[src/rtl/lsq_issue_scheduler_pkg.sv]
`default_nettype none
// ============================================================================
//  Module      : lsq_issue_scheduler_pkg
//  Description : Shared types for the load/store queue issue scheduler.
//                Provides the scheduler state enumeration.
//  Revision    : 1.0 - initial release
// ============================================================================
package lsq_issue_scheduler_pkg;

    // NORMAL   : load-priority arbitration with store anti-starvation
    // AMO_LOAD : waiting to issue the read half of an AMO pair
    // AMO_WAIT : read half issued; store waits for every load to return
    // DRAIN    : fence in progress, loads blocked until stores drain
    typedef enum logic [1:0] {
        NORMAL   = 2'd0,
        AMO_LOAD = 2'd1,
        AMO_WAIT = 2'd2,
        DRAIN    = 2'd3
    } lsq_sched_state_t;

endpackage
`default_nettype wire

[src/rtl/lsq_issue_scheduler_sat_counter.sv]
`default_nettype none
// ============================================================================
//  Module      : lsq_sat_counter
//  Description : Up/down counter saturating at 0 and at MAX_VALUE.
//                Simultaneous inc and dec leave the count unchanged; clr
//                has priority over both.
//  Ports       : clk, rst (sync, active-high), inc, dec, clr, count
//  Revision    : 1.0 - initial release
// ============================================================================
module lsq_sat_counter #(
    parameter int WIDTH     = 3,
    parameter int MAX_VALUE = 4
) (
    input  logic             clk,
    input  logic             rst,
    input  logic             inc,
    input  logic             dec,
    input  logic             clr,
    output logic [WIDTH-1:0] count
);

    localparam logic [WIDTH-1:0] C_MAX = WIDTH'(MAX_VALUE);
    localparam logic [WIDTH-1:0] C_ONE = WIDTH'(1);

    logic [WIDTH-1:0] r_count;

    always_ff @(posedge clk) begin
        if (rst || clr) begin
            r_count <= '0;
        end else if (inc && !dec && (r_count != C_MAX)) begin
            r_count <= r_count + C_ONE;
        end else if (dec && !inc && (r_count != '0)) begin
            r_count <= r_count - C_ONE;
        end
    end

    assign count = r_count;

endmodule
`default_nettype wire

[src/rtl/lsq_issue_scheduler.sv]
`default_nettype none
// ============================================================================
//  Module      : lsq_issue_scheduler
//  Description : Chooses each cycle whether the load queue head or the store
//                queue head drives the shared sub-unit request path. Loads
//                win by default; a starvation counter forces a store after
//                STARVE_LIMIT consecutive loads. Sequences AMO load/store
//                pairs and drains stores for fences.
//  Ports       : clk, rst            - clock, sync active-high reset
//                lq_valid/lq_subunit  - load head request, lq_pop  - issued
//                sq_valid/sq_subunit  - store head request, sq_pop - issued
//                sq_has_paired_load   - store head is AMO write half
//                sq_empty             - store queue empty
//                unit_ready           - per sub-unit ready
//                unit_issue           - one-hot request strobe
//                issue_is_store       - strobe carries a store
//                load_rsp_valid       - one load response returned
//                fence_req/fence_done - drain request / completion pulse
//  Revision    : 1.0 - initial release
// ============================================================================
module lsq_issue_scheduler
    import lsq_issue_scheduler_pkg::*;
#(
    parameter int NUM_SUBUNITS    = 4,
    parameter int STARVE_LIMIT    = 4,
    parameter int MAX_OUTSTANDING = 4
) (
    input  logic                    clk,
    input  logic                    rst,
    input  logic                    lq_valid,
    input  logic [NUM_SUBUNITS-1:0] lq_subunit,
    output logic                    lq_pop,
    input  logic                    sq_valid,
    input  logic [NUM_SUBUNITS-1:0] sq_subunit,
    input  logic                    sq_has_paired_load,
    input  logic                    sq_empty,
    output logic                    sq_pop,
    input  logic [NUM_SUBUNITS-1:0] unit_ready,
    output logic [NUM_SUBUNITS-1:0] unit_issue,
    output logic                    issue_is_store,
    input  logic                    load_rsp_valid,
    input  logic                    fence_req,
    output logic                    fence_done
);

    localparam int C_OUT_W = $clog2(MAX_OUTSTANDING + 1);
    localparam int C_STV_W = $clog2(STARVE_LIMIT + 1);
    localparam logic [C_OUT_W-1:0] C_OUT_MAX = C_OUT_W'(MAX_OUTSTANDING);
    localparam logic [C_STV_W-1:0] C_STV_MAX = C_STV_W'(STARVE_LIMIT);

    lsq_sched_state_t r_state;
    lsq_sched_state_t w_next_state;

    logic [C_OUT_W-1:0] w_outstanding;
    logic [C_STV_W-1:0] w_starve;
    logic               w_ld_ok;
    logic               w_st_ok;
    logic               w_starved;
    logic               w_no_loads;
    logic               w_lq_issue;
    logic               w_sq_issue;
    logic               w_fence_done;

    assign w_ld_ok    = lq_valid && (|(lq_subunit & unit_ready)) && (w_outstanding < C_OUT_MAX);
    assign w_st_ok    = sq_valid && (|(sq_subunit & unit_ready));
    assign w_starved  = (w_starve == C_STV_MAX);
    assign w_no_loads = (w_outstanding == '0);

    always_ff @(posedge clk) begin
        if (rst) begin
            r_state <= NORMAL;
        end else begin
            r_state <= w_next_state;
        end
    end

    always_comb begin
        w_next_state = r_state;
        w_lq_issue   = 1'b0;
        w_sq_issue   = 1'b0;
        w_fence_done = 1'b0;
        case (r_state)
            NORMAL: begin
                // An AMO write half is held back so its read half goes first.
                if (w_st_ok && sq_has_paired_load) begin
                    w_next_state = AMO_LOAD;
                end else begin
                    if (w_st_ok && (!w_ld_ok || w_starved)) begin
                        w_sq_issue = 1'b1;
                    end else if (w_ld_ok) begin
                        w_lq_issue = 1'b1;
                    end
                    // A fence only takes effect on an otherwise idle cycle.
                    if (fence_req && !w_sq_issue && !w_lq_issue) begin
                        w_next_state = DRAIN;
                    end
                end
            end
            AMO_LOAD: begin
                if (w_ld_ok) begin
                    w_lq_issue   = 1'b1;
                    w_next_state = AMO_WAIT;
                end
            end
            AMO_WAIT: begin
                if (w_no_loads && w_st_ok) begin
                    w_sq_issue   = 1'b1;
                    w_next_state = NORMAL;
                end
            end
            DRAIN: begin
                w_sq_issue = w_st_ok;
                if (sq_empty && w_no_loads) begin
                    w_fence_done = 1'b1;
                    w_next_state = NORMAL;
                end
            end
            default: begin
                w_next_state = NORMAL;
            end
        endcase
        // Outputs are held quiet for the whole reset window.
        if (rst) begin
            w_lq_issue   = 1'b0;
            w_sq_issue   = 1'b0;
            w_fence_done = 1'b0;
        end
    end

    assign lq_pop         = w_lq_issue;
    assign sq_pop         = w_sq_issue;
    assign issue_is_store = w_sq_issue;
    assign fence_done     = w_fence_done;
    assign unit_issue     = w_lq_issue ? lq_subunit :
                            (w_sq_issue ? sq_subunit : '0);

    lsq_sat_counter #(
        .WIDTH     (C_OUT_W),
        .MAX_VALUE (MAX_OUTSTANDING)
    ) u_outstanding (
        .clk   (clk),
        .rst   (rst),
        .inc   (w_lq_issue),
        .dec   (load_rsp_valid),
        .clr   (1'b0),
        .count (w_outstanding)
    );

    // Counts loads that bypassed an issuable store; reset whenever the store
    // goes out or stops being issuable.
    lsq_sat_counter #(
        .WIDTH     (C_STV_W),
        .MAX_VALUE (STARVE_LIMIT)
    ) u_starve (
        .clk   (clk),
        .rst   (rst),
        .inc   (w_lq_issue && w_st_ok),
        .dec   (1'b0),
        .clr   (w_sq_issue || !w_st_ok),
        .count (w_starve)
    );

`ifndef SYNTHESIS
    a_single_pop: assert property (@(posedge clk) disable iff (rst)
        !(lq_pop && sq_pop));
    a_issue_onehot: assert property (@(posedge clk) disable iff (rst)
        $onehot0(unit_issue));
    a_no_underflow: assert property (@(posedge clk) disable iff (rst)
        !(load_rsp_valid && (w_outstanding == '0)));
`endif

endmodule
`default_nettype wire

[config.mk]
export PLATFORM = asap7
export DESIGN_NAME = lsq_issue_scheduler
export DESIGN_NICKNAME = d
export VERILOG_FILES = /design/src/rtl/lsq_issue_scheduler_pkg.sv /design/src/rtl/lsq_issue_scheduler_sat_counter.sv /design/src/rtl/lsq_issue_scheduler.sv
export SDC_FILE = /design/constraint.sdc
export NUM_CORES = 1
export LEC_CHECK = 0
export ABC_AREA = 1
export BUFFER_PORTS_ARGS = -buffer_cell BUFx3_ASAP7_75t_R
export CORE_ASPECT_RATIO = 1.25
export CORE_MARGIN = 1
export CORE_UTILIZATION = 56
export CORNER = BC
export CTS_BUF_LIST = BUFx4_ASAP7_75t_R
export DETAILED_ROUTE_END_ITERATION = 8
export HOLD_SLACK_MARGIN = 3.0
export PLACE_DENSITY = 0.89
export SYNTH_ARGS = -nofsm -noshare
export SYNTH_HDL_FRONTEND = slang
export SYNTH_SLANG_ARGS = --single-unit
[constraint.sdc]
# times in ps, capacitances in fF
create_clock -name clk -period 360 [get_ports clk]
set_clock_uncertainty 20 [all_clocks]
set_input_delay 90 -clock clk [delete_from_list [all_inputs] [get_ports clk]]
set_output_delay 90 -clock clk [all_outputs]
set_load 0.5 [all_outputs]
[asap7_excerpts/config.mk]
# From asap7/config.mk (excerpt)
# The design's config.mk overrides what is set with ?=.
export DONT_USE_CELLS          = *x1p*_ASAP7* *xp*_ASAP7*
export DONT_USE_CELLS          += SDF* ICG*
export MIN_ROUTING_LAYER       ?= M2
export MIN_CLK_ROUTING_LAYER   ?= M4
export MAX_ROUTING_LAYER       ?= M7
[asap7_excerpts/tech.lef]
# From asap7/lef/asap7_tech_1x_201209.lef (excerpt)
LAYER M2
  TYPE ROUTING ;
  DIRECTION HORIZONTAL ;
  WIDTH 0.018 ;
  PITCH 0.045 0.036 ;
END M2
LAYER M3
  TYPE ROUTING ;
  DIRECTION VERTICAL ;
  PITCH 0.036 ;
  WIDTH 0.018 ;
END M3
LAYER M4
  TYPE ROUTING ;
  DIRECTION HORIZONTAL ;
  PITCH 0.048 ;
  WIDTH 0.024 ;
END M4
LAYER M5
  TYPE ROUTING ;
  DIRECTION VERTICAL ;
  PITCH 0.048 ;
  WIDTH 0.024 ;
END M5
LAYER M6
  TYPE ROUTING ;
  DIRECTION HORIZONTAL ;
  PITCH 0.064 ;
  WIDTH 0.032 ;
END M6
LAYER M7
  TYPE ROUTING ;
  DIRECTION VERTICAL ;
  PITCH 0.064 ;
  WIDTH 0.032 ;
  TYPE ROUTING ;
  DIRECTION VERTICAL ;
END M7
# From asap7/lef/asap7sc7p5t_28_R_1x_220121a.lef (excerpt)
SITE asap7sc7p5t
  CLASS CORE ;
  SIZE 0.054 BY 0.270 ;
END asap7sc7p5t
[asap7_excerpts/setRC.tcl]
# From asap7/setRC.tcl (excerpt)
# kohm/um and fF/um, for estimates until the routed wires are extracted.
set_layer_rc -layer M2 -resistance 4.62311E-02 -capacitance 1.84542E-01
set_layer_rc -layer M3 -resistance 3.63251E-02 -capacitance 1.53955E-01
set_layer_rc -layer M4 -resistance 2.03083E-02 -capacitance 1.89434E-01
set_layer_rc -layer M5 -resistance 1.93005E-02 -capacitance 1.71593E-01
set_layer_rc -layer M6 -resistance 1.18619E-02 -capacitance 1.76146E-01
set_layer_rc -layer M7 -resistance 1.25311E-02 -capacitance 1.47030E-01
set_wire_rc -signal -resistance 3.23151E-02 -capacitance 1.73323E-01
set_wire_rc -clock -resistance 5.13971E-02 -capacitance 1.44549E-01
[asap7_excerpts/cells.lib]
/* Excerpt of the cell library that the flow read, with its values unchanged. Cells: for some kinds
   of gate, the type with the most instances after synthesis (run 1). It also covers part of the
   worst setup path after layout (run 1). Delay tables are given for some arcs of that path. Of an
   arc's conditions, only those that set its delay on the path are kept. The other tables are
   samples, cut to their first index points. Units and nominal conditions, the same in each file,
   are given once. Other cells, attributes and tables are omitted. */
/* asap7/lib/NLDM/asap7sc7p5t_AO_RVT_FF_nldm_211120.lib.gz */
library (asap7sc7p5t_AO_RVT_FF_nldm_211120) {
  delay_model : table_lookup;
  capacitive_load_unit (1,ff);
  leakage_power_unit : "1pW";
  time_unit : "1ps";
  voltage_unit : "1V";
  nom_temperature : 0;
  nom_voltage : 0.77;
  operating_conditions (PVT_0P77V_0C) {
    process : 1;
    temperature : 0;
    voltage : 0.77;
  }
  lu_table_template (delay_template_7x7_x1) {
    variable_1 : input_net_transition;
    variable_2 : total_output_net_capacitance;
  }
  cell (AO32x1_ASAP7_75t_R) {
    area : 0.11664;
    pin (Y) {
      direction : output;
      function : "(A1 * A2 * A3) + (B1 * B2)";
      timing () {
        related_pin : "B2";
        timing_sense : positive_unate;
        timing_type : combinational;
        when : "(A1 * A2 * !A3 * B1)";
        cell_fall (delay_template_7x7_x1) {
          index_1 ("5, 10, 20, 40, 80, 160, 320");
          index_2 ("0.72, 1.44, 2.88, 5.76, 11.52, 23.04, 46.08");
          values ( \
            "20.9491, 23.4262, 27.5459, 34.786, 48.3803, 75.12, 128.402", \
            "22.3644, 24.8512, 28.9608, 36.2063, 49.8099, 76.5502, 129.833", \
            "25.5046, 27.9711, 32.1009, 39.3443, 52.9414, 79.6802, 132.964", \
            "31.3721, 33.835, 38.1096, 45.3074, 59.019, 85.7427, 139.036", \
            "39.7385, 42.3619, 46.6577, 54.0337, 67.7743, 94.5449, 147.815", \
            "51.5792, 54.4751, 58.9684, 66.4794, 79.9093, 106.959, 160.443", \
            "68.613, 71.9, 76.836, 84.6859, 98.4374, 125.059, 178.413" \
          );
        }
      }
    }
    pin (A1) {
      direction : input;
      capacitance : 0.555933;
    }
    pin (A2) {
      direction : input;
      capacitance : 0.469737;
    }
    pin (A3) {
      direction : input;
      capacitance : 0.517448;
    }
    pin (B1) {
      direction : input;
      capacitance : 0.485909;
    }
    pin (B2) {
      direction : input;
      capacitance : 0.443089;
    }
  }
}
/* asap7/lib/NLDM/asap7sc7p5t_INVBUF_RVT_FF_nldm_220122.lib.gz */
library (asap7sc7p5t_INVBUF_RVT_FF_nldm_211120) {
  lu_table_template (delay_template_7x7_x1) {
    variable_1 : input_net_transition;
    variable_2 : total_output_net_capacitance;
  }
  cell (INVx1_ASAP7_75t_R) {
    area : 0.04374;
    leakage_power () {
      value : 32.6162;
    }
    pin (Y) {
      direction : output;
      function : "!A";
    }
    pin (A) {
      direction : input;
      capacitance : 0.683716;
    }
  }
  cell (INVx2_ASAP7_75t_R) {
    area : 0.05832;
    pin (Y) {
      direction : output;
      function : "!A";
      timing () {
        related_pin : "A";
        timing_sense : negative_unate;
        timing_type : combinational;
        cell_fall (delay_template_7x7_x1) {
          index_1 ("5, 10, 20, 40, 80, 160, 320");
          index_2 ("1.44, 2.88, 5.76, 11.52, 23.04, 46.08, 92.16");
          values ( \
            "4.47426, 6.20442, 9.5891, 16.3103, 29.6125, 56.3383, 109.688", \
            "5.5889, 7.70026, 11.1566, 17.8942, 31.1912, 57.9566, 111.218", \
            "7.02784, 9.84565, 14.151, 21.0103, 34.3626, 60.9401, 114.352", \
            "8.81972, 12.6278, 18.3764, 26.9845, 40.8532, 67.3162, 120.692", \
            "10.8972, 15.9492, 23.5895, 35.3561, 52.8341, 80.2448, 133.61", \
            "13.0908, 19.7824, 30.0078, 45.5245, 69.041, 104.484, 160.105", \
            "14.6247, 23.7224, 37.5652, 58.4144, 90.0868, 136.842, 207.862" \
          );
        }
      }
    }
    pin (A) {
      direction : input;
      capacitance : 1.32045;
    }
  }
}
/* asap7/lib/NLDM/asap7sc7p5t_SIMPLE_RVT_FF_nldm_211120.lib.gz */
library (asap7sc7p5t_SIMPLE_RVT_FF_nldm_250407) {
  lu_table_template (delay_template_7x7) {
    variable_1 : input_net_transition;
    variable_2 : total_output_net_capacitance;
  }
  power_lut_template (power_template_7x7) {
    variable_1 : input_transition_time;
    variable_2 : total_output_net_capacitance;
  }
  cell (AND2x2_ASAP7_75t_R) {
    area : 0.08748;
    pin (Y) {
      direction : output;
      function : "(A * B)";
      timing () {
        related_pin : "B";
        timing_sense : positive_unate;
        timing_type : combinational;
        cell_rise (delay_template_7x7) {
          index_1 ("5, 10, 20, 40, 80, 160, 320");
          index_2 ("1.44, 2.88, 5.76, 11.52, 23.04, 46.08, 92.16");
          values ( \
            "14.5526, 17.064, 21.3821, 29.3052, 44.6323, 75.0805, 135.871", \
            "16.0074, 18.5079, 22.8394, 30.7643, 46.0984, 76.553, 137.348", \
            "18.674, 21.1732, 25.5252, 33.439, 48.7714, 79.2408, 140.036", \
            "22.2, 24.7497, 29.1523, 37.1895, 52.5519, 83.0027, 143.811", \
            "26.787, 29.3834, 33.8191, 41.8233, 57.2419, 87.7866, 148.593", \
            "32.2677, 35.0826, 39.6322, 47.6557, 62.9111, 93.4601, 154.605", \
            "38.3376, 41.5458, 46.4652, 54.6509, 69.957, 100.328, 161.188" \
          );
        }
      }
    }
    pin (A) {
      direction : input;
      capacitance : 0.565527;
    }
    pin (B) {
      direction : input;
      capacitance : 0.577011;
    }
  }
  cell (NAND2x1_ASAP7_75t_R) {
    area : 0.08748;
    cell_leakage_power : 73.0228;
    leakage_power () {
      value : 73.0228;
    }
    pin (Y) {
      direction : output;
      function : "(!A) + (!B)";
      internal_power () {
        related_pin : "B";
        rise_power (power_template_7x7) {
          index_1 ("5, 10");
          index_2 ("0.72, 1.44, 2.88");
          values ( \
            "0.258992, 0.283162, 0.305277", \
            "0.236216, 0.257186, 0.281577" \
          );
        }
      }
    }
    pin (A) {
      direction : input;
      capacitance : 1.07898;
    }
    pin (B) {
      direction : input;
      capacitance : 1.08055;
    }
  }
  cell (NOR2x1_ASAP7_75t_R) {
    area : 0.08748;
    cell_leakage_power : 45.8729;
    leakage_power () {
      value : 45.8729;
    }
    pin (Y) {
      direction : output;
      function : "(!A * !B)";
    }
    pin (A) {
      direction : input;
      capacitance : 1.08944;
    }
    pin (B) {
      direction : input;
      capacitance : 1.10419;
    }
  }
}
; ---- After elaboration in Yosys (flattened, before gate mapping)
; Cells that the tools add are included.
[totals]
register_bits = 8
inputBits = 20
elab_cells = 77
out_inout_bits = 8
[op_classes]
add_sub_neg = 3
n_eq_ne = 10
order_cmp = 1
n_reduce_logical = 31
muxes = 27
bitwise = 2
[ops]
columns = operator, n
row1 = logical AND 1 bit, 15
row2 = two-way mux 1 bit, 15
row3 = two-way mux 2 bit, 5
row4 = "inequality test 3 bit, second input constant", 3
row5 = bitwise AND 4 bit, 2
row6 = two-way mux 4 bit, 2
row7 = case mux 2 bit (4 select lines), 1
row8 = OR reduction 4 bit, 2
row9 = "adder 3 x 1 -> 3 bit, second input constant", 2
row10 = zero test 1 bit, 6
row11 = two-way mux 3 bit, 2
row12 = "inequality test 2 bit, second input constant", 3
row13 = "equality test 2 bit, second input constant", 2
row14 = AND reduction 4 bit, 1
row15 = "equality test 3 bit, second input constant", 1
row16 = zero test 3 bit, 1
row17 = logical OR 1 bit, 3
row18 = "< comparator 3 bit, second input constant", 1
row19 = case mux 1 bit (3 select lines), 1
row20 = nonzero test 3 bit, 1
row21 = "subtractor 3 x 1 -> 3 bit, second input constant", 1
row22 = "equality test 2 x 1 -> 1 bit, second input constant", 1
row23 = zero test 2 bit, 1
row24 = case mux 1 bit (2 select lines), 1
row25 = nonzero test 2 bit, 1

; ---- Depth between registers and ports, before layout
; Gate-level depths: netlist (run 1).
[depth]
depth_word = 18
mapped_depth = 12
depth_no_buf = 12

; ---- Cells and area by module
; Synthesis (run 1) repeated with hierarchy kept, for this count alone.
[unflattened]
hier_cells = 156
hier_area_um2 = 17.423
[modules_own_cells]
columns = module, cells_per_inst, area_per_inst_um2, seq_area_each_um2, n_inst
row1 = lsq_sat_counter, 36, 4.374, 0.875, 2
row2 = lsq_issue_scheduler, 84, 8.675, 0.583, 1

; ---- Worst setup path before layout (run 1)
; OpenSTA, ideal clock, no wires.
[synth_timing]
kind = input port to output port
startpoint = input port unit_ready[1]
endpoint = output port unit_issue[0]
n_path_buf = 0
t_arrival_ps = 202.6
setup_slack_ps = 47.4
cell_stages = 8
t_required_ps = 250.0
path_cell_list = NAND2x1 > AND2x2 > AOI21x1 > AOI21x1 > NAND2x2 > NAND2x1 > INVx2 > AO32x1
[synth_between]
elab_cells_between_ends = 28
cone_classes = mux (16) / bitwise (2) / reduce/logical (10)
[synth_lines]
columns = element, line
row1 = "start, declared", lsq_issue_scheduler.sv:38  ; input logic [NUM_SUBUNITS-1:0] unit_ready,
row2 = bitwise AND 4 bit, lsq_issue_scheduler.sv:64  ; assign w_ld_ok = lq_valid && (|(lq_subunit & unit_ready)) && (w_outstanding < C_OUT_MAX);
row3 = OR reduction 4 bit, lsq_issue_scheduler.sv:64
row4 = logical AND 1 bit (2 in a row), lsq_issue_scheduler.sv:64
row5 = zero test 1 bit, lsq_issue_scheduler.sv:88  ; if (w_st_ok && (!w_ld_ok || w_starved)) begin
row6 = logical OR 1 bit, lsq_issue_scheduler.sv:88
row7 = logical AND 1 bit, lsq_issue_scheduler.sv:88
row8 = two-way mux 1 bit, lsq_issue_scheduler.sv:88
row9 = two-way mux 1 bit, lsq_issue_scheduler.sv:85  ; if (w_st_ok && sq_has_paired_load) begin
row10 = two-way mux 1 bit, lsq_issue_scheduler.sv:82  ; case (r_state)
row11 = two-way mux 1 bit, lsq_issue_scheduler.sv:85
row12 = case mux 1 bit (2 select lines) (*), lsq_issue_scheduler.sv:82
row13 = two-way mux 1 bit (*), lsq_issue_scheduler.sv:123  ; if (rst) begin
row14 = via lq_pop, lsq_issue_scheduler.sv:32  ; output logic lq_pop,
row15 = two-way mux 4 bit (*), lsq_issue_scheduler.sv:134  ; assign unit_issue = w_lq_issue ? lq_subunit :
row16 = "end, declared", lsq_issue_scheduler.sv:39  ; output logic [NUM_SUBUNITS-1:0] unit_issue,
; The timed path passes the listed nets; every way through them passes the cells marked *. The select of a mux whose other input is x is not followed.

; ---- Worst setup path in the final report (run 1)
[layout_timing]
startpoint = input port unit_ready[1]
endpoint = output port unit_issue[3]
[layout_between]
elab_chain_len = 15
elab_cells_between_ends = 28
cone_classes = mux (16) / bitwise (2) / reduce/logical (10)
[layout_lines]
columns = element, line
row1 = bitwise AND 4 bit, lsq_issue_scheduler.sv:64
row2 = OR reduction 4 bit, lsq_issue_scheduler.sv:64
row3 = logical AND 1 bit (2 in a row), lsq_issue_scheduler.sv:64
row4 = zero test 1 bit, lsq_issue_scheduler.sv:88
row5 = logical OR 1 bit, lsq_issue_scheduler.sv:88
row6 = logical AND 1 bit, lsq_issue_scheduler.sv:88
row7 = two-way mux 1 bit, lsq_issue_scheduler.sv:88
row8 = two-way mux 1 bit, lsq_issue_scheduler.sv:85
row9 = two-way mux 1 bit, lsq_issue_scheduler.sv:82
row10 = two-way mux 1 bit, lsq_issue_scheduler.sv:85
row11 = case mux 1 bit (3 select lines), lsq_issue_scheduler.sv:82
row12 = two-way mux 1 bit, lsq_issue_scheduler.sv:123
row13 = two-way mux 4 bit, lsq_issue_scheduler.sv:135  ; (w_sq_issue ? sq_subunit : '0);
row14 = two-way mux 4 bit (*), lsq_issue_scheduler.sv:134
; Mark *: on every way between the ends. The rest lies on a longest branch, timed or not. The select of a mux whose other input is x is not followed.

; ---- Use of the excerpt's cells after synthesis (run 1)
[synth_cell_usage]
columns = cell, n, area_um2
row1 = NAND2x1, 20, 1.750
row2 = INVx1, 15, 0.656
row3 = NOR2x1, 13, 1.137
row4 = INVx2, 5, 0.292
row5 = AO32x1, 4, 0.467
row6 = AND2x2, 4, 0.350
row7 = types not in the excerpt (21), 56, 8.194
row8 = total, 117, 12.845

; ---- Slew, load and delay along the final worst setup path (run 1)
; With extracted wires. A load is pins plus wire; the timer also models wire resistance, so a delay can differ from the table's value at that load.
[layout_launch]
kind = input port to output port
input_arrival_ps = 90.0
[layout_arcs]
columns = cell, arc, edges, input_wire_delay_ps, in_slew_ps, fanout, load_cap_fF, cell_delay_ps, out_arrival_ps
row1 = BUFx3, A->Y, fall->fall, 0.0, 0.1, 3, 3.74, 12.9, 102.9
row2 = NAND2x1, A->Y, fall->rise, 0.3, 9.9, 2, 1.93, 12.7, 115.9
row3 = AND2x2, B->Y, rise->rise, 0.2, 16.9, 1, 1.45, 17.8, 133.9
row4 = AOI21x1, A1->Y, rise->fall, 0.2, 8.6, 3, 3.57, 13.1, 147.2
row5 = AOI21x1, A2->Y, fall->rise, 0.2, 20.6, 2, 3.08, 17.3, 164.7
row6 = NAND2x2, B->Y, rise->fall, 0.3, 28.0, 4, 4.41, 13.2, 178.2
row7 = NAND2x1, A->Y, fall->rise, 0.2, 18.2, 1, 1.34, 13.8, 192.2
row8 = INVx2, A->Y, rise->fall, 0.0, 15.1, 7, 4.37, 10.5, 202.7
row9 = AO32x1, B2->Y, fall->fall, 0.7, 15.1, 1, 0.91, 24.6, 227.9
row10 = BUFx3, A->Y, fall->fall, 0.1, 9.7, 1, 0.65, 12.8, 240.8
[layout_path_end]
t_arrival_ps = 240.9
t_required_ps = 250.0
setup_slack_ps = 9.1

==> impl_results.md, run 1 <==
- Status: finished clean
- WL/cell: between 1 and 1.5 um
- Sum of negative setup slack: 0 ps
- Worst Reg2Reg Path Length in Cells: 12
- Pwr per Cell Area: roughly 14000 nW/um2
- Chip Height: around 7.4 um
- Crit share post-route: about 100%
- Diode count: 0
- Worst setup EP type: primary output
- Finish-stage setup viols: 0
- Via-per-instance ratio: 5.73
- Fmax achieved: 2850 MHz
- Synth-to-Final Area Change: 28.9%
- Critical R2R Capture: u_outstanding.count[1]
- Root buffer cell: BUFx4
- RD Place Congestion: 0.494
- CP Capture Point: unit_issue[3]
- Syn_area_per_cell: 0.110 um2
- DP HPWL: approximately 240 um
- Num rows: 19
- Global route overflow: 0
- Die footprint: approximately 46 um2
- Clock Latency Late Sink: 34 ps
- First-pass GRT wire length: between 400 and 500 um
- Ys Warns: 1
- Clk slew on worst S/H paths: a little over 9 ps
- Worst hold path class: flip-flop to flip-flop
- Nets: 168
- Detailed-route via count: 1055
- DR iter-0 viols: 16
- Mapped Area: 12.8 um2
- CTS resizes: 0
- Core ar.: ~22 um2
- Fin. Hold Viols: 0
- Detail Route Antenna Nets: 0
- CTS tree: done
- Clock sinks: 8
- Worst-case clock buffer depth: 2
- Setup Fix Bufs, Post-CTS: 0
- Crit Path Max Fanout: 7
- Sequential fraction of the synthesis area: a little under a fifth
- Routed WL: 265 um
- Flops & latches, synth: 8
- Crit. Startpoint: unit_ready[1]
- WS Path Type: input pin to primary output
- Cts hold-fix bufs: 0
- Kind of start point of the critical path: input pin
- Arr. time, crit path: about 240 ps
- Leakage: between 10 and 15 nW
- Share of post-route cells with drive strength above 1: a little over a third
- Syn nets: ~140
- RSZ-0062 raised after global routing: false
- Largest net degree at the start of global routing: 9
- GRT Resource Usage Total: approximately 7.9%
- Number of buffers added on ports: 27
- DRC viols: 0
- Slew Viols, Final: 0
- Count of different cell masters after synthesis: 27
- R2R setup slack: 140 ps
- Ports: 28
- Final min period: roughly 350 ps
- Placed cells: roughly 180
- Router iterations before antenna repair: 3
- Reg-to-Reg Start: u_outstanding.count[2]
- MaxCap Viol Count: 0
- Slew @ Worst Pin: 41.1 ps
- Maximum vdd drop: approximately 3 mV
- Post-synthesis cell count: roughly 120
- Worst path required time: about 250 ps
- Initial Util: between 50% and 60%
- CTS buffer count: 3
- Max_slew headroom: between 80 and 90%
- Die X: 6.28 um
- Final Non-Filler Cells: ~180
- Number of global-route vias before repair: roughly 1100
- CTS H-tree depth: 1
==> where the power goes <==
| part | leakage [nW] | internal (mW) | switching [mW] |
|---|---|---|---|
| Clock | 0.228 | 0.0198 | 0.0111 |
| Sequential | 1.31 | 0.0470 | 0.00861 |
| Combinational | 8.91 | 0.0616 | 0.0804 |
==> cell families (layout without fill, tap and decap cells) <==
logic type / after synthesis / after routing / share of synthesized area [%]
and+or+nand+nor: 51 / 51 / 38.6
xor gates and xnor gates: 5 / 5 / 6.58
buffers and inverters: 22 / 51 / 8.51
AOI/OAI and AO/OA: 31 / 31 / 28.1
DFF: 8 / 8 / 18.2
==> worst max-delay path, cell delays in order <==
cell and delay, ps:
BUFx3 13, NAND2x1 13, AND2x2 18, AOI21x1 13, AOI21x1 17, NAND2x2 13
NAND2x1 14, INVx2 10, AO32x1 25, BUFx3 13
==> per-stage QoR <==
| stage | utilization [%] | setup slack, ps | power (mW) | area (um2) | hold slack, ps |
|---|---|---|---|---|---|
| after floorplan | - | 47.4 | 0.173 | 12.8 | 24.2 |
| after global placement | 75.2 | 13.5 | 0.196 | 16.3 | 25.8 |
| after detailed placement | 75.2 | 10.2 | 0.199 | 16.3 | 26.1 |
| after CTS | 76.7 | 9.40 | 0.230 | 16.6 | 26.6 |
| after global routing | 76.7 | 1.98 | 0.238 | 16.6 | 28.4 |
| final | 76.7 | 9.11 | 0.229 | 16.6 | 26.7 |
==> cells in the mapped netlist <==
| cell type | number | area, um2 |
|---|---|---|
| NAND2x1 | 20 | 1.75 |
| INVx1 | 15 | 0.656 |
| NOR2x1 | 13 | 1.14 |
| AOI21x1 | 10 | 1.17 |
| DFFHQNx1 | 8 | 2.33 |
| OAI21x1 | 7 | 0.816 |
| INVx2 | 5 | 0.292 |
| AND2x2 | 4 | 0.350 |
| AO32x1 | 4 | 0.467 |
| AND3x1 | 3 | 0.262 |
| AO21x1 | 3 | 0.262 |
| XOR2x1 | 3 | 0.525 |
| AOI22x1 | 2 | 0.292 |
| BUFx2 | 2 | 0.146 |
| NAND2x2 | 2 | 0.292 |
| NAND3x1 | 2 | 0.321 |
| NOR2x2 | 2 | 0.292 |
| OA21x2 | 2 | 0.204 |
| XOR2x2 | 2 | 0.321 |
| AND3x2 | 1 | 0.102 |
| AND4x1 | 1 | 0.102 |
| AO22x2 | 1 | 0.146 |
| NOR3x1 | 1 | 0.160 |
| OA211x2 | 1 | 0.117 |
| OAI22x1 | 1 | 0.146 |
| OR2x2 | 1 | 0.0875 |
| OR3x2 | 1 | 0.102 |
==> cells in the final DEF (no fill, tap or decap), types with 2 or more instances in the layout <==
master    count
AND2x2        4
AND3x1        3
AO21x1        3
AO32x1        4
AOI21x1      10
AOI22x1       2
BUFx3        28
BUFx4         3
DFFHQNx1      8
INVx1        15
INVx2         5
NAND2x1      20
NAND2x2       2
NAND3x1       2
NOR2x1       13
NOR2x2        2
OA21x2        2
OAI21x1       7
XOR2x1        3
XOR2x2        2
==> sequential cells by signal, summed over array words and instances, names as in the netlist <==
| signal | cells |
|---|---|
| u_outstanding.count | 3 |
| u_starve.count | 3 |
| r_state | 2 |
==> how the worst min path moves through the flow <==
stage	endpoint	slack [ps]	from	cells past startpoint
after CTS	u_starve.count[2]	27	u_starve.count[2]	2
after global placement	u_starve.count[2]	26	u_starve.count[2]	2
after floorplan	u_starve.count[2]	24	u_starve.count[2]	2
final	u_starve.count[2]	27	u_starve.count[2]	2
after global routing	u_starve.count[2]	28	u_starve.count[2]	2
after detailed placement	u_starve.count[2]	26	u_starve.count[2]	2
==> area by class of cell <==
class | count | area (um2)
Multi-Input combinational cell | 87 | 9.42
Fill cell | 126 | 5.04
Timing Repair Buffer | 28 | 2.45
Sequential cell | 8 | 2.33
Tap cell | 38 | 1.11
Inverter | 20 | 0.948
Clock buffer | 3 | 0.306
==> layer usage <==
metal  vias up  track usage (%)  routed length, um
M6           0                0                  0
M3          55             17.9                143
M2         555             15.0                 89
M1         435                -                  -
M7           -                0                  0
M4          10             1.77                 21
M5           0             3.75                 10
(Power assumes the default switching activity.)
==> run 2: changes to the inputs <==
--- a/config.mk
+++ b/config.mk
@@ -5,16 +5,14 @@
 export SDC_FILE = /design/constraint.sdc
 export NUM_CORES = 1
 export LEC_CHECK = 0
-export ABC_AREA = 1
 export BUFFER_PORTS_ARGS = -buffer_cell BUFx3_ASAP7_75t_R
-export CORE_ASPECT_RATIO = 1.25
 export CORE_MARGIN = 1
 export CORE_UTILIZATION = 56
 export CORNER = BC
 export CTS_BUF_LIST = BUFx4_ASAP7_75t_R
 export DETAILED_ROUTE_END_ITERATION = 8
 export HOLD_SLACK_MARGIN = 3.0
-export PLACE_DENSITY = 0.89
+export PLACE_DENSITY = 0.91
 export SYNTH_ARGS = -nofsm -noshare
 export SYNTH_HDL_FRONTEND = slang
 export SYNTH_SLANG_ARGS = --single-unit
==> impl_results.md, run 2 <==
- Ys Warns: 1
- Commonest cells after routing, fill and taps aside: 28 x BUFx3, 11 x NAND2x1, 8 x INVx1, 8 x AO21x1, 8 x DFFHQNx1
- Critical path's slowest cell: AO32x1
- Largest net degree at the start of global routing: 11
- DRC viols: 0
- Flops & latches, synth: 8
- Largest area contributor in the netlist: DFFHQNx1
- Max_slew headroom: a little under 80%
- Crit share post-route: 94.0%
- Setup Fix Bufs, Post-CTS: 0
- Comb pwr share: about two fifths
- Diode count: 0
- DP HPWL: approximately 200 um
- Via-per-instance ratio: 6.46
- WL M2: roughly 80 um
- Share of the synthesized area in the top cell type: approximately a fifth
- Pwr per Cell Area: approximately 9400 nW/um2
- Sw Share: roughly a third
- Detail Route Antenna Nets: 0
- DR iter-0 viols: 29
- WL/cell: approximately 1.6 um
- Async SR Flop Fraction: 0%
- Leakage: 9.01 nW
- CP dominant cell by count: BUFx3
- Seq pwr share: a little over a third
- Worst-case clock buffer depth: 2
- Number of global-route vias before repair: about 950
- Clk slew on worst S/H paths: a little under 10 ps
- Mapped Area: 11.1 um2
- Clock share of power: between 20% and 30%
- Clock Latency Late Sink: roughly 35 ps
- CP top delay family: compound AO/OA/AOI/OAI gates
- Count of different cell masters after synthesis: 30
- Router iterations before antenna repair: 4
- Most common cell in the netlist: NAND2x1
- Post-route cell area: around 14 um2
- RSZ-0062 raised after global routing: false
- Top sig layer: M5
- RD Place Congestion: 0.535
- Largest cells by area after synthesis: DFFHQNx1 21%, NAND2x1 8.7%, AO21x1 6.3%
- DR WL M4: ~40 um
- Slew @ Worst Pin: about 73 ps
- CTS buffer count: 3
- Initial Util: between 50% and 60%
- Global route overflow: 0
- MaxCap Viol Count: 0
- Placed cells: around 150
- Fin. Hold Viols: 0
- Detailed-route via count: between 900 and 1000
- Final setup margin: 21.7 ps
- Core ar.: 19.1 um2
- Status: finished clean
- Sequential fraction of the synthesis area: a little over a fifth
- Main synth FF type: DFFHQNx1
- Fmax achieved: a little under 3000 MHz
- Clock sinks: 8
- Final hold slack: 32.2 ps
- WS Path Type: input pin to primary output
- Syn_area_per_cell: 0.119 um2
- CTS resizes: 0
- CTS H-tree depth: 1
- Routed M3 length: about 110 um
- Cts hold-fix bufs: 0
- Syn nets: around 110
- CTS tree: done
- GRT Resource Usage Total: under 10%
- Slowest stage delay, CP: around 26 ps
- Pre-CTS WS: 22.8 ps
- Worst setup EP type: primary output
- Worst path required time: around 250 ps
- First-pass GRT wire length: a little under 400 um
- Kind of start point of the critical path: input pin
- Final min period: between 300 and 400 ps
- Worst hold path class: flip-flop to flip-flop
- Ports: 28
- Crit Path Max Fanout: 6
- Finish-stage setup viols: 0
- Post-synthesis cell count: slightly above 90
- Die footprint: 41.7 um2
- Nets: 141
- FILL cells: approximately 100
- Net switching power: 0.0456 mW
- DP Area: 14.0 um2
- Num rows: 16
- Arr. time, crit path: between 200 and 250 ps
- Most common cell after layout, fill and taps aside: BUFx3
- Die X: roughly 6.5 um
- Share of post-route cells with drive strength above 1: ~45%
- CP bufs+invs: 2
- Cell internal pwr: around 0.088 mW
- Slew Viols, Final: 0
- Final Non-Filler Cells: between 150 and 200
- Chip Height: about 6.5 um
- Most frequent cells after synthesis: 11 x NAND2x1, 8 x AO21x1, 8 x DFFHQNx1, 8 x INVx1, 5 x AO32x1
- Routed WL: roughly 240 um
- Sum of negative setup slack: 0 ps
- Maximum vdd drop: 3.36 mV
- Synth-to-Final Area Change: 28.6%
- Number of buffers added on ports: 27
- Root buffer cell: BUFx4
- CP Cell Sequence: BUFx3 > AO22x2 > OAI21x1 > NOR2x1 > OR3x1 > AOI211x1 > AO32x1 > BUFx3
==> run 2: changes by cell type after synthesis, sizes merged, moves of 5 or more <==
cell,change
INV,-12
AO21,+6
NAND2,-11
AOI21,-9
NOR2,-12
XOR2,-5
==> run 2: path summary, 6_finish.rpt <==
path,startpoint,endpoint,slack [ps],cells after the start
worst max register to register,u_outstanding.count[2],u_outstanding.count[1],114,7
worst min-delay path,u_starve.count[1],u_starve.count[1],32,2
worst max-delay path,unit_ready[2],unit_issue[0],22,8
worst min register to register,u_starve.count[1],u_starve.count[1],32,2
==> run 2: stage by stage <==
step,util (%),power [mW]
final,74.7,0.134
after global routing,74.7,0.138
after CTS,74.7,0.134
after detailed placement,73.1,0.102
after global placement,73.1,0.102
after floorplan,-,0.0910
==> run 2: per-layer routing <==
metal  track usage [%]  vias to the layer above
M7                   0                        -
M6                   0                        0
M5                3.00                        0
M4                4.75                        9
M3                13.9                       76
M2                14.4                      491
M1                   -                      399
==> run 2: power by group through the flow <==
stage	combinational [mW]	clock, mW	sequential [mW]
after floorplan	0.0501	0	0.0409
after global placement	0.0534	0	0.0485
after detailed placement	0.0539	0	0.0486
after CTS	0.0540	0.0325	0.0477
after global routing	0.0563	0.0337	0.0482
final	0.0541	0.0322	0.0477
==> run 2: kinds of logic after synthesis <==
| kind of cell | synth area share, % |
|---|---|
| XOR/XNOR | 1.44 |
| AO/OA/AOI/OAI | 34.8 |
| flip-flops | 21.0 |
| AND/OR/NAND/NOR | 35.0 |
| buffers and inverters | 7.74 |
==> run 2: worst reg2reg max path, delay by kind of cell (launching register included) <==
kind	cells	stage delay (ps)
AOI/OAI and AO/OA	3	51
buffers and inverters	1	19
and+or+nand+nor	3	94
DFF	1	56
==> run 2: layout make-up <==
cell class | count | area (um2) | area share [%]
well taps | 32 | 0.933 | 6.53
repair buffers | 28 | 2.45 | 17.1
inverters | 8 | 0.350 | 2.45
flip-flops and latches | 8 | 2.33 | 16.3
multi-input cells | 72 | 7.92 | 55.4
clock buffers | 3 | 0.306 | 2.14
==> run 3: changes to the inputs <==
--- a/config.mk
+++ b/config.mk
@@ -5,7 +5,7 @@
 export SDC_FILE = /design/constraint.sdc
 export NUM_CORES = 1
 export LEC_CHECK = 0
-export BUFFER_PORTS_ARGS = -buffer_cell BUFx3_ASAP7_75t_R
+export BUFFER_PORTS_ARGS = -buffer_cell BUFx2_ASAP7_75t_R
 export CORE_MARGIN = 1
 export CORE_UTILIZATION = 56
 export CORNER = BC
==> impl_results.md, run 3 (synthesized netlist as in run 2, its figures left out) <==
- Status: finished clean
- Maximum vdd drop: ~3.3 mV
- Kind of start point of the critical path: input pin
- Comb pwr share: 39.6%
- Core ar.: between 15 and 20 um2
- Die X: 6.45 um
- Setup Fix Bufs, Post-CTS: 0
- Clock Latency Late Sink: 35 ps
- Most common cell after layout, fill and taps aside: BUFx2
- Die footprint: ~42 um2
- Cts hold-fix bufs: 0
- Commonest cells after routing, fill and taps aside: 27 x BUFx2, 11 x NAND2x1, 8 x INVx1, 8 x AO21x1, 8 x DFFHQNx1
- Fmax achieved: just under 3000 MHz
- RD Place Congestion: 0.539
- FILL cells: 107
- Clk slew on worst S/H paths: 9 ps
- Worst path required time: 250 ps
- Max_slew headroom: between 70% and 80%
- Root buffer cell: BUFx4
- Finish-stage setup viols: 0
- Final min period: between 300 and 400 ps
- Nets: 141
- Slew @ Worst Pin: 74.0 ps
- Chip Height: approximately 6.5 um
- Placed cells: 148
- Clock share of power: between 20% and 30%
- RSZ-0062 raised after global routing: false
- First-pass GRT wire length: between 400 and 500 um
- DRC viols: 0
- Sequential cell area: ~2.3 um2
- MaxCap Viol Count: 0
- Sw Share: between 30% and 40%
- Slew Viols, Final: 0
- Worst setup EP type: primary output
- Via-per-instance ratio: around 6.5
- Ports: 28
- Sum of negative setup slack: 0 ps
- GRT Resource Usage Total: under 10%
- DR iter-0 viols: 27
- Crit Path Max Fanout: 6
- Global route overflow: 0
- WL/cell: about 1.6 um
- Routed WL: roughly 250 um
- CTS resizes: 0
- Diode count: 0
- Worst-case clock buffer depth: 2
- Final Non-Filler Cells: ~150
- Num rows: 16
- Number of global-route vias before repair: 1013
- Share of post-route cells with drive strength above 1: between 40% and 50%
- Final hold slack: 32.4 ps
- Arr. time, crit path: between 200 and 250 ps
- CTS buffer count: 3
- Fin. Hold Viols: 0
- DP HPWL: ~200 um
- Net switching power: approximately 0.045 mW
- Pwr per Cell Area: between 9000 and 10000 nW/um2
- Detail Route Antenna Nets: 0
- Initial Util: between 50% and 60%
- Worst hold path class: flip-flop to flip-flop
- Synth-to-Final Area Change: 25.1%
- CTS H-tree depth: 1
- Crit share post-route: 94.5%
- Router iterations before antenna repair: 4
- Area of the multi-input gates: between 7 and 8 um2
- Number of buffers added on ports: 27
- Cell internal pwr: about 0.086 mW
- Seq pwr share: about 36%
- Detailed-route via count: 976
- Largest net degree at the start of global routing: 11
- Leakage: 8.36 nW
- CTS tree: done
- WS Path Type: input pin to primary output
- Clock sinks: 8
## run 3: changes by cell type in the layout (fill, tap and decap cells not counted)
cell / delta
BUFx3: -27
BUFx2: +27
## run 3: routing by layer
| metal | vias to the layer above | track usage [%] | routed length, um |
|---|---|---|---|
| M6 | 0 | 0 | 0 |
| M4 | 15 | 4.34 | 34 |
| M2 | 491 | 14.8 | 83 |
| M7 | - | 0 | 0 |
| M3 | 71 | 16.1 | 113 |
| M1 | 399 | - | - |
| M5 | 0 | 3.93 | 14 |
## run 3: power groups by stage
stage / clock network (mW) / registers, mW / logic (mW)
finish: 0.0316 / 0.0477 / 0.0519
global route: 0.0335 / 0.0482 / 0.0542
CTS: 0.0320 / 0.0476 / 0.0517
detailed placement: 0 / 0.0485 / 0.0515
global placement: 0 / 0.0484 / 0.0505
floorplan: 0 / 0.0409 / 0.0501
## run 3: critical path, cell delays in order
cell      delay, ps
BUFx2            12
AO22x2           19
OAI21x1          12
NOR2x1           10
OR3x1            24
AOI211x1         22
AO32x1           26
BUFx2            14
## run 3: layout make-up
class	count	share of cell area, %
clock buffers	3	2.20
well taps	32	6.72
inverters	8	2.52
multi-input cells	72	57.0
repair buffers	28	14.8
flip-flops and latches	8	16.8
## run 3: final timing paths
check,start,endpoint,slack [ps],cells after the start
worst max-delay path,lq_subunit[0],unit_issue[0],20,8
worst min-delay path,u_starve.count[1],u_starve.count[1],32,2
worst max register to register,u_outstanding.count[2],u_outstanding.count[1],114,7
worst min register to register,u_starve.count[1],u_starve.count[1],32,2
## run 3: through the flow
stage	setup slack [ps]	util [%]	instance area, um2	power [mW]
2_1_floorplan	41.9	-	11.1	0.0910
3_3_place_gp	24.8	71.0	13.6	0.0989
3_5_place_dp	19.6	71.0	13.6	0.100
4_1_cts	19.4	72.6	13.9	0.131
5_1_grt	13.0	72.6	13.9	0.136
6_report	19.7	72.6	13.9	0.131
